## config.mk

```make
export PLATFORM = asap7
export DESIGN_NAME = life_step_engine
export DESIGN_NICKNAME = d
export VERILOG_FILES = /design/src/rtl/life_pkg.sv /design/src/rtl/life_rule.sv /design/src/rtl/life_step_engine.sv
export SDC_FILE = /design/constraint.sdc
export NUM_CORES = 1
export LEC_CHECK = 0
export BUFFER_PORTS_ARGS = -buffer_cell BUFx2_ASAP7_75t_R
export CAP_MARGIN = 10
export CORE_MARGIN = 1
export CORE_UTILIZATION = 54
export CORNER = TC
export CTS_CLUSTER_DIAMETER = 10
export CTS_CLUSTER_SIZE = 28
export DETAILED_ROUTE_END_ITERATION = 12
export HOLD_SLACK_MARGIN = 2.0
export PLACE_DENSITY = 0.81
export SLEW_MARGIN = 5
export SYNTH_ARGS = -nofsm -noshare
export SYNTH_HDL_FRONTEND = slang
export SYNTH_HIERARCHICAL = 1
export SYNTH_MINIMUM_KEEP_SIZE = 0
export SYNTH_SLANG_ARGS = --single-unit
```

## constraint.sdc

```tcl
# times in ps, capacitances in fF
create_clock -name clk -period 390 [get_ports clk]
set_input_delay 117 -clock clk [delete_from_list [all_inputs] [get_ports clk]]
set_output_delay 117 -clock clk [all_outputs]
set_load 3 [all_outputs]
```

## src/rtl/life_pkg.sv

```systemverilog
// Shared types and constants for the Game of Life step engine.
// Cell colours, grid defaults, neighbour order/offsets, FSM states.
package life_pkg;

  typedef enum logic [1:0] {
    DEAD  = 2'b00,
    RED   = 2'b01,
    GREEN = 2'b10,
    BLUE  = 2'b11
  } cell_t;

  localparam int GRID_W_DEF = 8;
  localparam int GRID_H_DEF = 8;

  localparam int NB_N = 9;

  localparam logic [3:0] NB_SELF = 4'd0;
  localparam logic [3:0] NB_NW   = 4'd1;
  localparam logic [3:0] NB_N_   = 4'd2;
  localparam logic [3:0] NB_NE   = 4'd3;
  localparam logic [3:0] NB_W    = 4'd4;
  localparam logic [3:0] NB_E    = 4'd5;
  localparam logic [3:0] NB_SW   = 4'd6;
  localparam logic [3:0] NB_S    = 4'd7;
  localparam logic [3:0] NB_SE   = 4'd8;

  // Offsets indexed by neighbour number; north is y-1.
  localparam int NB_DX [NB_N] =
    '{0, -1, 0, 1, -1, 1, -1, 0, 1};
  localparam int NB_DY [NB_N] =
    '{0, -1, -1, -1, 0, 0, 1, 1, 1};

  typedef enum logic [2:0] {
    S_IDLE,
    S_READ,
    S_DRAIN,
    S_WRITE,
    S_FIN
  } state_t;

endpackage

```

## src/rtl/life_rule.sv

```systemverilog
// Life rule for one cell: survival keeps colour, birth takes majority.
// Ports: self_i, live_i (0..8), r_i/g_i/b_i colour counts -> next_o.
module life_rule
  import life_pkg::*;
(
  input  cell_t      self_i,
  input  logic [3:0] live_i,
  input  logic [3:0] r_i,
  input  logic [3:0] g_i,
  input  logic [3:0] b_i,
  output cell_t      next_o
);

  always_comb begin
    next_o = DEAD;
    if (self_i != DEAD) begin
      if (live_i == 4'd2 || live_i == 4'd3)
        next_o = self_i;
    end else if (live_i == 4'd3) begin
      // Three parents: at most one colour can reach two.
      unique case (1'b1)
        (r_i >= 4'd2): next_o = RED;
        (g_i >= 4'd2): next_o = GREEN;
        (b_i >= 4'd2): next_o = BLUE;
        default:       next_o = RED;
      endcase
    end
  end

endmodule

```

## src/rtl/life_step_engine.sv

```systemverilog
// One Game of Life generation over a torus, 11 cycles per cell.
// Ports: clk, rst_n, start, busy, done, rd_addr/rd_data (sync RAM),
// wr_en/wr_addr/wr_data (next-gen buffer), alive_count.
module life_step_engine
  import life_pkg::*;
#(
  parameter int GRID_W = GRID_W_DEF,
  parameter int GRID_H = GRID_H_DEF,
  parameter int ADDR_W = $clog2(GRID_W * GRID_H)
) (
  input  logic              clk,
  input  logic              rst_n,
  input  logic              start,
  output logic              busy,
  output logic              done,
  output logic [ADDR_W-1:0] rd_addr,
  input  logic [1:0]        rd_data,
  output logic              wr_en,
  output logic [ADDR_W-1:0] wr_addr,
  output logic [1:0]        wr_data,
  output logic [ADDR_W:0]   alive_count
);

  localparam int XW = $clog2(GRID_W);
  localparam int YW = $clog2(GRID_H);
  localparam logic [ADDR_W-1:0] LAST =
    ADDR_W'(GRID_W * GRID_H - 1);

  state_t            state_q, state_d;
  logic [3:0]        k_q;
  logic [ADDR_W-1:0] cell_q;
  cell_t             self_q;
  logic [3:0]        live_q, r_q, g_q, b_q;
  logic [ADDR_W:0]   run_q, alive_q;

  cell_t             rd_cell;
  cell_t             next_c;
  logic              acc_en;
  logic [XW-1:0]     cx, nx;
  logic [YW-1:0]     cy, ny;

  assign rd_cell = cell_t'(rd_data);
  assign cx      = cell_q[XW-1:0];
  assign cy      = cell_q[ADDR_W-1:XW];

  // Power-of-two grid: truncating x-1 / x+1 gives the wrap.
  always_comb begin
    nx = XW'(int'(cx) + NB_DX[k_q]);
    ny = YW'(int'(cy) + NB_DY[k_q]);
  end

  // rd_data lags rd_addr by one cycle: READ k>=2 and DRAIN
  // see neighbours 1..8, READ k=1 sees SELF.
  assign acc_en = (state_q == S_READ && k_q >= 4'd2)
               || (state_q == S_DRAIN);

  life_rule u_rule (
    .self_i (self_q),
    .live_i (live_q),
    .r_i    (r_q),
    .g_i    (g_q),
    .b_i    (b_q),
    .next_o (next_c)
  );

  always_ff @(posedge clk) begin
    if (!rst_n) state_q <= S_IDLE;
    else        state_q <= state_d;
  end

  always_comb begin
    state_d = state_q;
    unique case (state_q)
      S_IDLE:  if (start) state_d = S_READ;
      S_READ:  if (k_q == 4'd8) state_d = S_DRAIN;
      S_DRAIN: state_d = S_WRITE;
      S_WRITE: state_d = (cell_q == LAST) ? S_FIN : S_READ;
      S_FIN:   state_d = S_IDLE;
      default: state_d = S_IDLE;
    endcase
  end

  always_comb begin
    busy    = 1'b0;
    done    = 1'b0;
    wr_en   = 1'b0;
    rd_addr = '0;
    wr_addr = '0;
    wr_data = '0;
    unique case (state_q)
      S_READ: begin
        busy    = 1'b1;
        rd_addr = {ny, nx};
      end
      S_DRAIN: busy = 1'b1;
      S_WRITE: begin
        busy    = 1'b1;
        wr_en   = 1'b1;
        wr_addr = cell_q;
        wr_data = next_c;
      end
      S_FIN:   done = 1'b1;
      default: ;
    endcase
  end

  always_ff @(posedge clk) begin
    if (!rst_n) begin
      k_q     <= '0;
      cell_q  <= '0;
      self_q  <= DEAD;
      live_q  <= '0;
      r_q     <= '0;
      g_q     <= '0;
      b_q     <= '0;
      run_q   <= '0;
      alive_q <= '0;
    end else begin
      if (state_q == S_IDLE && start) begin
        cell_q <= '0;
        k_q    <= '0;
        run_q  <= '0;
      end
      if (state_q == S_READ) begin
        if (k_q != 4'd8) k_q <= k_q + 4'd1;
        if (k_q == 4'd0) begin
          live_q <= '0;
          r_q    <= '0;
          g_q    <= '0;
          b_q    <= '0;
        end
        if (k_q == 4'd1) self_q <= rd_cell;
      end
      if (acc_en) begin
        live_q <= live_q + {3'b0, rd_cell != DEAD};
        r_q    <= r_q + {3'b0, rd_cell == RED};
        g_q    <= g_q + {3'b0, rd_cell == GREEN};
        b_q    <= b_q + {3'b0, rd_cell == BLUE};
      end
      if (state_q == S_WRITE) begin
        if (next_c != DEAD) run_q <= run_q + 1'b1;
        if (cell_q != LAST) begin
          cell_q <= cell_q + 1'b1;
          k_q    <= '0;
        end
      end
      if (state_q == S_FIN) alive_q <= run_q;
    end
  end

  assign alive_count = alive_q;

endmodule

```

### Yosys cells after proc, flatten, opt, wreduce, memory -nomap -nowiden

Memory sizes are Yosys's and may differ from the RTL's.
Index checks and enable logic that the tools add are counted.

* add/subtract/negate cells: 8
* multipliers: 0
* divide/modulo/power cells: 0
* $lt $le $gt $ge: 4
* eq/ne operators: 15
* shifts and indexed selects: 0
* multiplexer cells: 34
* bitwise operators: 1
* reductions and logical operators: 15

Operators by type and width (count)
* 2-to-1 mux 4 bit: 10
* 2-to-1 mux 6 bit: 5
* 2-to-1 mux 3 bit: 7
* 2-to-1 mux 7 bit: 3
* adder 4 x 1 -> 4 bit: 3
* >= comparator 4 x 2 -> 1 bit (second input constant): 3
* case mux 3 bit (4 select lines): 1
* nonzero test 2 bit: 5
* == test 4 x 2 -> 1 bit (second input constant): 2
* 2-to-1 mux 2 bit: 4
* adder 7 x 1 -> 7 bit (second input constant): 1
* adder 3 bit: 2
* adder 6 x 1 -> 6 bit (second input constant): 1
* == test 3 x 2 -> 1 bit (second input constant): 2
* == test 6 bit (second input constant): 1
* inequality test 6 bit (second input constant): 1
* AND reduction 2 bit: 3
* >= comparator 5 bit (second input constant): 1
* inverter 4 -> 5 bit: 1
* adder 4 x 1 -> 4 bit (second input constant): 1
* == test 2 bit (second input constant): 2
* == test 4 x 1 -> 1 bit (second input constant): 1
* == test 4 bit (second input constant): 1
* logical NOT 4 bit: 1
* other kinds (11): 15

* register bits: 41
* latch bits: 0
* RAM bits: 0
* memory bits (read-only): 1024
* input port bits: 5
* output and inout port bits: 24
* logic and storage cells: 88
* memories kept: 2

Memories
* (name not given): words 16, width 32, read ports 1, clocked after memory_dff 0, wr ports 0, RTL line life_step_engine.sv:49 `ny = YW'(int'(cy) + NB_DY[k_q]);`
* (name not given): words 16, width 32, read ports 1, clocked after memory_dff 0, wr ports 0, RTL line life_step_engine.sv:48 `nx = XW'(int'(cx) + NB_DX[k_q]);`

### Longest topological paths before layout

Gate-level depths: netlist of the first run.

* word-level depth: 7
* depth in mapped cells: 9
* mapped depth without buffers: 9

### Hierarchy

The synthesis of the first run kept the hierarchy.

Modules (own cells, without submodules)
* life_step_engine: times used 1, cells each 325, area each 38.929 µm², seq. area each 13.122 µm²
* life_rule: times used 1, cells each 12, area each 1.035 µm², seq. area each 0.000 µm²

### Least setup slack after synthesis of the first run

Ideal clock, no wire load.

* path kind: register to output
* start: register k_q[1]
* end: output port rd_addr[5]
* arrival: 293.1 ps
* data required time: 273.0 ps
* path slack: -20.1 ps
* stages on the path, launching flop included: 10
* buffers on the path: 1
* cells stage by stage: DFFHQNx1 -> BUFx2 -> NAND2x1 -> OR3x1 -> OA21x2 -> NOR2x1 -> FAx1 -> XNOR2x2 -> XNOR2x2 -> AND2x2

* word-level cells in the longest chain between the ends: 6
* elaborated cells between the ends (all ways): 7
* classes of those cells: add/sub (1); order compare (1); mux (3); bitwise (1); memory (1)

Ends and longest elaborated chain
* start: declaration: RTL line life_step_engine.sv:30 `logic [3:0] k_q;`
* start signal: assignment: RTL line life_step_engine.sv:125 `if (k_q != 4'd8) k_q <= k_q + 4'd1;`
* inverter 4 -> 5 bit (implied by the code) *: RTL line life_step_engine.sv:49
* memory read (16 x 32 bit) / >= comparator 5 bit (equally long branches)
* 2-to-1 mux 3 bit (implied by the code) * (2 in series): RTL line life_step_engine.sv:49
* adder 3 bit *: RTL line life_step_engine.sv:49
* 2-to-1 mux 6 bit *: RTL line life_step_engine.sv:90 `unique case (state_q)`
* end: declaration: RTL line life_step_engine.sv:16 `output logic [ADDR_W-1:0] rd_addr,`

Mark *: on every way between the ends. The rest lies on a longest branch, timed or not.

### Worst setup path after layout of the first run

* start: register k_q[0]
* end: output port rd_addr[5]

Same word-level chain as after synthesis.

==> results of run 1 <==
==> repair_timing <==
action                                  in CTS  in global routing
resized for setup                           17                 15
endpoints found under the hold margin        0                  0
endpoints found under the setup margin      13                 12
setup buffers                               11                  9
pin swaps                                   10                 11
==> how the worst max path moves through the flow <==
stage | endpoint | slack, ps | depth (start not counted)
global route | rd_addr[5] | -77 | 9
floorplan | rd_addr[5] | -9 | 9
global placement | rd_addr[5] | 0.06 | 9
detailed placement | rd_addr[5] | -6 | 9
finish | rd_addr[5] | -64 | 9
CTS | rd_addr[5] | -70 | 9
==> final cells by class <==
class / instances / area [µm²] / share of cell area [%]
Clock inverter: 3 / 0.262 / 0.595
Sequential cell: 41 / 12.0 / 27.2
Inverter: 50 / 2.33 / 5.29
Clock buffer: 5 / 0.365 / 0.826
Timing Repair Buffer: 65 / 5.92 / 13.4
Multi-Input combinational cell: 202 / 21.5 / 48.7
Tap cell: 60 / 1.75 / 3.97
==> where the power goes <==
| part | switching [W] | internal [W] | total, W |
|---|---|---|---|
| Clock | 0.0000452 | 0.0000172 | 0.0000623 |
| Combinational | 0.0000219 | 0.0000188 | 0.0000407 |
| Sequential | 0.00000140 | 0.000125 | 0.000127 |
==> worst max-delay path, cell delays in order, from the launching register on <==
cell      delay, ps
DFFHQNx1         64
NAND2x1          23
OR3x1            22
OA21x2           26
NOR2x1           13
FAx1             27
XNOR2x2          41
XNOR2x2          28
AND2x2           20
BUFx6f           17
==> routing by layer <==
metal	vias to the layer above	share of wire (%)	global-route usage (%)
M1	1169	-	-
M2	1519	39	17.8
M3	171	50	15.5
M4	19	9.1	2.06
M5	0	1.7	1.64
M6	0	0	0
M7	-	0	0
==> through the flow <==
stage | instance area [µm²] | setup slack [ps] | setup TNS, ps | util [%]
2_1_floorplan | 37.3 | -8.55 | -8.55 | -
3_3_place_gp | 40.8 | 0.0557 | 0 | 61.0
3_5_place_dp | 40.8 | -6.43 | -6.43 | 61.0
4_1_cts | 42.7 | -70.5 | -237 | 63.9
5_1_grt | 44.1 | -76.8 | -312 | 65.9
6_report | 44.1 | -64.3 | -251 | 65.9
==> state kept, by name (all words and copies together) (netlist names) <==
register / count
k_q: 4
alive_count: 7
run_q: 7
live_q: 4
b_q: 4
state_q: 3
g_q: 4
self_q: 2
cell_q: 6
==> metrics.txt, run 1 <==
status finished, violations left; failing checks negative setup slack; worst hold-check path type reg -> reg; Worst Path Arrival approximately 340 ps; total core area roughly 67 µm²; Final Hold Fails 0; worst vdd ir between 1500 and 2000 µV; TritonCTS buffer count 5; post-cts hold buffer count 0; Cell Area, Synth between 30 and 40 µm²; routed wl M3 347 µm; DR iter-0 viols slightly above 50; clk slew on worst S/H paths between 40 and 50 ps; overall power 0.000230 W; Setup CP Type reg -> out; Final Max Tran Viols 0; ratio of cells with drive above 1 in the final layout about 43%; Post-DP HPWL a little under 500 µm; largest net degree at the start of global routing 25; Final GP Congestion 0.542; Final min period 454 ps; required time worst endpoint ~270 ps; critical path capture point type output port; crit path from k_q[0]; Slew HR about 61%; gr ovfl total 0; drt pass-1 iters 4; flop2flop setup slack ~52 ps; Mapped Nets 321; die area ~110 µm²; M4 wire len approximately 63 µm; worst flop-to-flop path startpoint b_q[1]; Hold Path Cell Cnt 1; syn avg cell area 0.118 µm²; Critical Path Start Type flop; Worst-Skew Late Latency between 50 and 60 ps; Final Skew 5.75 ps; Port Buffers 28; global-route wire length before repair ~1.1 mm; RSZ-0062 raised after global routing true; H-tree depth 2; # fillers about 320; Wirelength per Cell around 1.6 µm; Crit Path Max Fanout 2; WL final a little under 700 µm; final setup violating endpoints 6; maxcap violations 0; hold slack between 50 and 60 ps; via count 2878; vias in the first global route 2571; Final #Nets 371; cells after synthesis ~320; Area growth syn-to-layout 18.2%; Residual DRC 0; r2r endpoint run_q[6]; clk root buf BUFx2; FP Rows 30; Slew @ Worst Pin between 100 and 150 ps; P_leak about 48 nW; Die Y 10.3 µm; Tot GR Track Use 7.66%; Fmax achieved approximately 2200 MHz; DRT antenna net count 0; CTS Sinks 41; most common cell after layout, fill and taps aside INVx1; PwrDens ~5200 nW/µm²; Die Wd roughly 10 µm; most frequent cells in the layout INVx1, DFFHQNx1, BUFx3, BUFx2, AND3x1; R2R depth 10; Placed Cells approximately 400; WL M2 about 270 µm; final setup margin -64.3 ps; Via density around 6.8; Hold Path Sink live_q[1]; # IOs 29; Finished Layout Cells ~430; Starting Density a little under three fifths; YS warnings 33; CTS tree built; Ant. Diodes 0; Clock Tree Buf Depth 2; period utilisation layout 116%; hold_sp live_q[1]
No activity file was read; power rests on OpenSTA's default activity.
==> run 2: changes to the inputs <==
--- a/config.mk
+++ b/config.mk
@@ -7,6 +7,7 @@
 export LEC_CHECK = 0
 export BUFFER_PORTS_ARGS = -buffer_cell BUFx2_ASAP7_75t_R
 export CAP_MARGIN = 10
+export CORE_ASPECT_RATIO = 0.9
 export CORE_MARGIN = 1
 export CORE_UTILIZATION = 54
 export CORNER = TC
@@ -15,6 +16,7 @@
 export DETAILED_ROUTE_END_ITERATION = 12
 export HOLD_SLACK_MARGIN = 2.0
 export PLACE_DENSITY = 0.81
+export RECOVER_POWER = 25
 export SLEW_MARGIN = 5
 export SYNTH_ARGS = -nofsm -noshare
 export SYNTH_HDL_FRONTEND = slang
==> run 2 against run 1 <==
  * The flow still finishes with violations (negative setup slack)
  * Clock skew decreased by 0.73 ps
  * Critical path depth unchanged
  * Combinational power about the same
  * Count of clock-buffer cells in the layout increased by 1
  * Flip-flop and latch count unchanged
  * Clock power increased by 6.1%
  * Worst setup slack improved by 3.4 ps
  * Sequential share of layout area increased by 0.069 points
  * First-iteration DRC count increased by 80%
  * Register-to-register slack got worse by 20 ps
  * Critical path type unchanged
  * Highest routed layer unchanged
==> metrics.txt, run 2 (synthesis gave the netlist of run 1 again) <==
final setup violating endpoints 6 (unchanged); GR Util M4 3.11% (+1.1 points); CTS Sinks 41 (unchanged); Wirelength per Cell 1.70 µm (+5.0%); Worst Path Arrival 334 ps (-3 ps); Post-DP HPWL 513 µm (+4.4%); post-cts hold buffer count 0 (unchanged); Finished Cell Area 43.9 µm² (-0.50%); status finished, violations left; die area 106 µm² (about the same); Hold Path Cell Cnt 1 (unchanged); clk slew on worst S/H paths 38 ps (-3 ps); Clock Tree Buf Depth 2 (unchanged); Final Skew 5.02 ps (-0.733 ps); gr ovfl total 0 (unchanged); crit-path cells BUFx3 -> OA21x2 -> OA21x2 -> NOR2x1 -> FAx1 -> XNOR2x2 -> XNOR2x2 -> AND2x4 -> BUFx6f; setup_tns -212 ps (+38.9 ps); Residual DRC 0 (unchanged); Tot GR Track Use 8.27% (+0.61 points); Die Wd 10.8 µm (+4.4%); # fillers 326 (+1.2%); Final #Nets 370 (-0.27%); period utilisation layout 116% (-0.88 points); final setup margin -60.9 ps (+3.42 ps); Ant. Diodes 0 (unchanged); Crit Path Max Fanout 2 (unchanged); clk root buf BUFx2; CP max-delay cell DFFHQNx1; H-tree depth 2 (unchanged); RSZ-0062 raised after global routing true; CTS tree built; critical path capture point type output port; global-route wire length before repair 1.16 mm (+4.8%); register area 12.0 µm² (-0.24%); drt pass-1 iters 3 (-1); Final min period 451 ps (-3.42 ps); max incr delay on CP 65 ps (about the same); Port Buffers 28 (unchanged); Area growth syn-to-layout 17.6%; ratio of cells with drive above 1 in the final layout 41.8% (-1.7 points); Setup CP Type reg -> out; required time worst endpoint 273 ps (about the same); Via density 6.88 (+1.9%); P_leak 47.4 nW (-0.25%); worst vdd ir 1730 µV (+10%); area of the multi-input gates 21.7 µm² (+0.75%); Util after Layout 66.8% (+0.87 points); total core area 65.7 µm² (-1.8%); Fmax achieved 2220 MHz (+0.76%); Starting Density 56.8% (+1.0 points); R2R depth 11 (+1); Top Usage Layer GRT M2; worst hold-check path type reg -> reg; DR iter-0 viols 92 (+80%); area post-placement 40.6 µm² (-0.50%); Final GP Congestion 0.542 (about the same); Worst-Skew Late Latency 55 ps (-2 ps); FP Rows 28 (-6.7%); overall power 0.000234 W (+1.7%); GRT M2 Usage 19.2% (+1.3 points); largest net degree at the start of global routing 25 (unchanged); PwrDens 5320 nW/µm² (+2.2%); most frequent cells in the layout INVx1, DFFHQNx1, BUFx3, BUFx2, AND3x1; TritonCTS buffer count 5 (unchanged); Slew @ Worst Pin 121 ps (-3.23 ps); Die Y 9.89 µm (-4.1%); Final Hold Fails 0 (unchanged); via count 2890 (+0.42%); vias in the first global route 2606 (+1.4%); Final Max Tran Viols 0 (unchanged); maxcap violations 0 (unchanged); WL final 713 µm (+3.5%); failing checks negative setup slack; # IOs 29 (unchanged); DRT antenna net count 0 (unchanged); Critical Path Start Type flop; grt M3 use 16.5% (+0.98 points); most common cell after layout, fill and taps aside INVx1; Slew HR 62.1% (+1.0 points)
## run 2: cell types whose count changed in the layout (fill, tap and decap cells not counted), sizes merged
cell	delta
INV	-2
## run 2: path summary, 6_finish.rpt
check / from / endpoint / slack, ps
min reg2reg: live_q[1] / live_q[1] / 55
min: live_q[1] / live_q[1] / 55
max reg2reg: g_q[2] / run_q[6] / 32
max: k_q[1] / rd_addr[5] / -61
## run 2: timing repair
item,in CTS,in global routing
setup endpoints to repair,11,12
endpoints found under the hold margin,0,0
pin swaps,10,9
resized for setup,21,12
setup buffers,12,8
## run 2: worst max-delay path: cells and delay by family (launching register included)
family | cells | cell delay [ps]
XOR/XNOR | 2 | 70
flip-flops | 1 | 65
AO/OA/AOI/OAI | 2 | 44
buffers and inverters | 2 | 41
AND/OR/NAND/NOR | 2 | 32
adder cells (fa/ha/maj) | 1 | 26
## run 2: layout make-up
| class | instances | area share (%) |
|---|---|---|
| clock inverter | 1 | 0.166 |
| tap | 56 | 3.72 |
| inverter | 50 | 5.25 |
| multi-input combinational | 202 | 49.4 |
| timing repair buffer | 64 | 13.0 |
| clock buffer | 6 | 1.30 |
| sequential | 41 | 27.2 |
## run 2: layer usage
metal	wire (µm)	part of all wire [%]
M5	11	1.5
M6	0	0
M7	0	0
M4	84	12
M3	351	49
M2	265	37
## run 2: metrics by stage
stage	setup slack, ps	hold WS, ps	instances
final	-60.9	54.9	420
after global routing	-69.6	56.0	420
after CTS	-61.2	54.9	413
after detailed placement	-4.61	56.6	394
after global placement	4.38	56.6	394
after floorplan	-8.55	54.4	315
## run 2: where the power goes
group / internal (W) / switching [W] / total [W]
clock: 0.0000249 / 0.0000411 / 0.0000661
sequential: 0.000125 / 0.00000139 / 0.000127
combinational: 0.0000184 / 0.0000225 / 0.0000410
==> run 3: changes to the inputs <==
--- a/config.mk
+++ b/config.mk
@@ -5,17 +5,19 @@
 export SDC_FILE = /design/constraint.sdc
 export NUM_CORES = 1
 export LEC_CHECK = 0
+export ABC_AREA = 1
 export BUFFER_PORTS_ARGS = -buffer_cell BUFx2_ASAP7_75t_R
 export CAP_MARGIN = 10
 export CORE_ASPECT_RATIO = 0.9
 export CORE_MARGIN = 1
-export CORE_UTILIZATION = 54
+export CORE_UTILIZATION = 55
 export CORNER = TC
 export CTS_CLUSTER_DIAMETER = 10
 export CTS_CLUSTER_SIZE = 28
 export DETAILED_ROUTE_END_ITERATION = 12
+export GPL_ROUTABILITY_DRIVEN = 0
 export HOLD_SLACK_MARGIN = 2.0
-export PLACE_DENSITY = 0.81
+export PLACE_DENSITY = 0.82
 export RECOVER_POWER = 25
 export SLEW_MARGIN = 5
 export SYNTH_ARGS = -nofsm -noshare
==> run 3 against run 2 <==
  * The flow still finishes with violations (negative setup slack)
  * Clock skew is 0.75 ps higher
  * Die area is 8.3% higher
  * Worst setup slack gained 1.4 ps
  * Combinational power increased by 54%
  * Synthesized area grew 12%
  * Fmax grew 0.32%
  * Power rose by 12%
  * Hold slack better by 17 ps
  * Count of clock-buffer cells in the layout is the same
  * Critical path depth is 1 higher
  * Non-clock buffer count is 11 lower
  * Wire length increased by 3.4%
  * Largest cell class unchanged
  * Largest power group unchanged
==> metrics.txt, run 3 <==
TritonCTS buffer count 5 (unchanged); FP Rows 30 (+7.1%); status finished, violations left; clk slew on worst S/H paths 41 ps (+3 ps); total core area 73.9 µm² (+12%); clk root buf BUFx2; pre-CTS setup slack -5.59 ps (-0.980 ps); failing checks negative setup slack; final setup margin -59.5 ps (+1.44 ps); syn avg cell area 0.117 µm² (-1.1%); Final Hold Fails 0 (unchanged); Tot GR Track Use 8.15% (-0.13 points); Util after Layout 64.9% (-1.9 points); Final #Nets 407 (+10%); global-route wire length before repair 1.25 mm (+7.8%); Worst-Skew Late Latency 55 ps (about the same); CTS Sinks 41 (unchanged); DRT antenna net count 0 (unchanged); Worst Path Arrival 332 ps (about the same); worst hold-check path type reg -> reg; Wirelength per Cell 1.60 µm (-6.0%); Slew @ Worst Pin 113 ps (-8.26 ps); maxcap violations 0 (unchanged); Die Wd 11.2 µm (+4.1%); cells after synthesis 358 (+14%); CTS tree built; Critical Path Start Type flop; via count 2998 (+3.7%); DR iter-0 viols 28 (-70%); Setup CP Type reg -> out; # fillers 401 (+23%); post-cts hold buffer count 0 (unchanged); vias in the first global route 2901 (+11%); Final Max Tran Viols 0 (unchanged); RSZ-0062 raised after global routing true; Ant. Diodes 0 (unchanged); Via density 6.49 (-5.7%); YS warnings 33 (unchanged); worst flop-to-flop path startpoint state_q[1]; critical path capture point type output port; Post-DP HPWL 555 µm (+8.1%); P_leak 49.9 nW (+5.4%); required time worst endpoint 273 ps (about the same); hold_sp run_q[1]; most common cell after layout, fill and taps aside INVx1; ratio of cells with drive above 1 in the final layout 40.5% (-1.2 points); gr ovfl total 0 (unchanged); period utilisation layout 115% (-0.37 points); Hold Path Cell Cnt 2 (+1); drt pass-1 iters 3 (unchanged); final setup violating endpoints 12 (+6); flop2flop setup slack 88 ps (+55 ps); Mapped Nets 364 (+13%); Area growth syn-to-layout 14.4%; H-tree depth 2 (unchanged); Crit Path Max Fanout 4 (+2); Clock Tree Buf Depth 2 (unchanged); die area 115 µm² (+8.3%); worst vdd ir 1960 µV (+13%); Fmax achieved 2220 MHz (+0.32%); Final min period 449 ps (-1.44 ps); R2R depth 8 (-3); Residual DRC 0 (unchanged); # IOs 29 (unchanged); Cell Area, Synth 41.9 µm² (+12%); Slew HR 64.7% (+2.6 points); most frequent cells in the layout INVx1, DFFHQNx1, NOR2x1, OA21x2, NAND2x1; PwrDens 5430 nW/µm² (+2.1%); Starting Density 56.7% (about the same); Port Buffers 28 (unchanged); r2r endpoint k_q[2]; Hold Path Sink run_q[1]; largest net degree at the start of global routing 28 (+12%); Die Y 10.3 µm (+4.0%); WL final 737 µm (+3.4%); Final Skew 5.77 ps (+0.753 ps)
run 3: timing repair:
item                                    CTS  global route
setup buffers                             6             2
endpoints found under the setup margin   12             8
pin swaps                                13             6
resized for setup                        16             9
run 3: area by class of cell:
class | count | area, µm² | share of cell area, %
Multi-Input combinational cell | 241 | 25.9 | 54.0
Sequential cell | 41 | 12.0 | 24.9
Timing Repair Buffer | 53 | 4.69 | 9.78
Inverter | 59 | 2.95 | 6.14
Tap cell | 60 | 1.75 | 3.65
Clock buffer | 6 | 0.569 | 1.18
Clock inverter | 2 | 0.146 | 0.304
run 3: routing by layer:
metal / GRT usage [%] / share of wire (%) / wire length, µm
M7: 0 / 0 / 0
M5: 1.96 / 2.2 / 16
M3: 16.8 / 52 / 382
M4: 2.22 / 8.5 / 63
M6: 0 / 0 / 0
M2: 18.4 / 37 / 275
run 3: worst max path at each step:
stage | start | to | slack, ps | depth (start not counted)
global placement | k_q[0] | rd_addr[5] | -0.9 | 11
finish | k_q[2] | rd_addr[5] | -59 | 10
global route | k_q[0] | rd_addr[5] | -73 | 11
floorplan | k_q[0] | rd_addr[5] | 4 | 10
CTS | k_q[2] | rd_addr[5] | -58 | 9
detailed placement | k_q[0] | rd_addr[5] | -6 | 11
run 3: where the power goes:
part	internal (W)	leakage, nW	switching [W]
clock network	0.0000260	0.801	0.0000432
registers	0.000126	9.04	0.00000205
logic	0.0000256	40.1	0.0000375
run 3: metrics by stage:
stage          power, W  hold WS [ps]  area, µm²  std cells  TNS, ps
6_report       0.000261          71.6       48.0        462     -244
5_1_grt        0.000268          74.4       48.0        462     -392
4_1_cts        0.000259          70.6       47.7        460     -181
3_5_place_dp   0.000190          72.0       46.0        446    -5.59
3_3_place_gp   0.000189          71.7       46.0        446   -0.948
2_1_floorplan  0.000183          68.5       42.2        358        0
run 3: worst max-delay path: stages (launching register included):
cell	delay, ps
DFFHQNx2	84
INVx3	18
NOR3x2	18
INVx2	11
AO21x1	24
INVx2	10
FAx1	23
XOR2x2	34
AOI21x1	12
OA21x2	24
BUFx6f	17
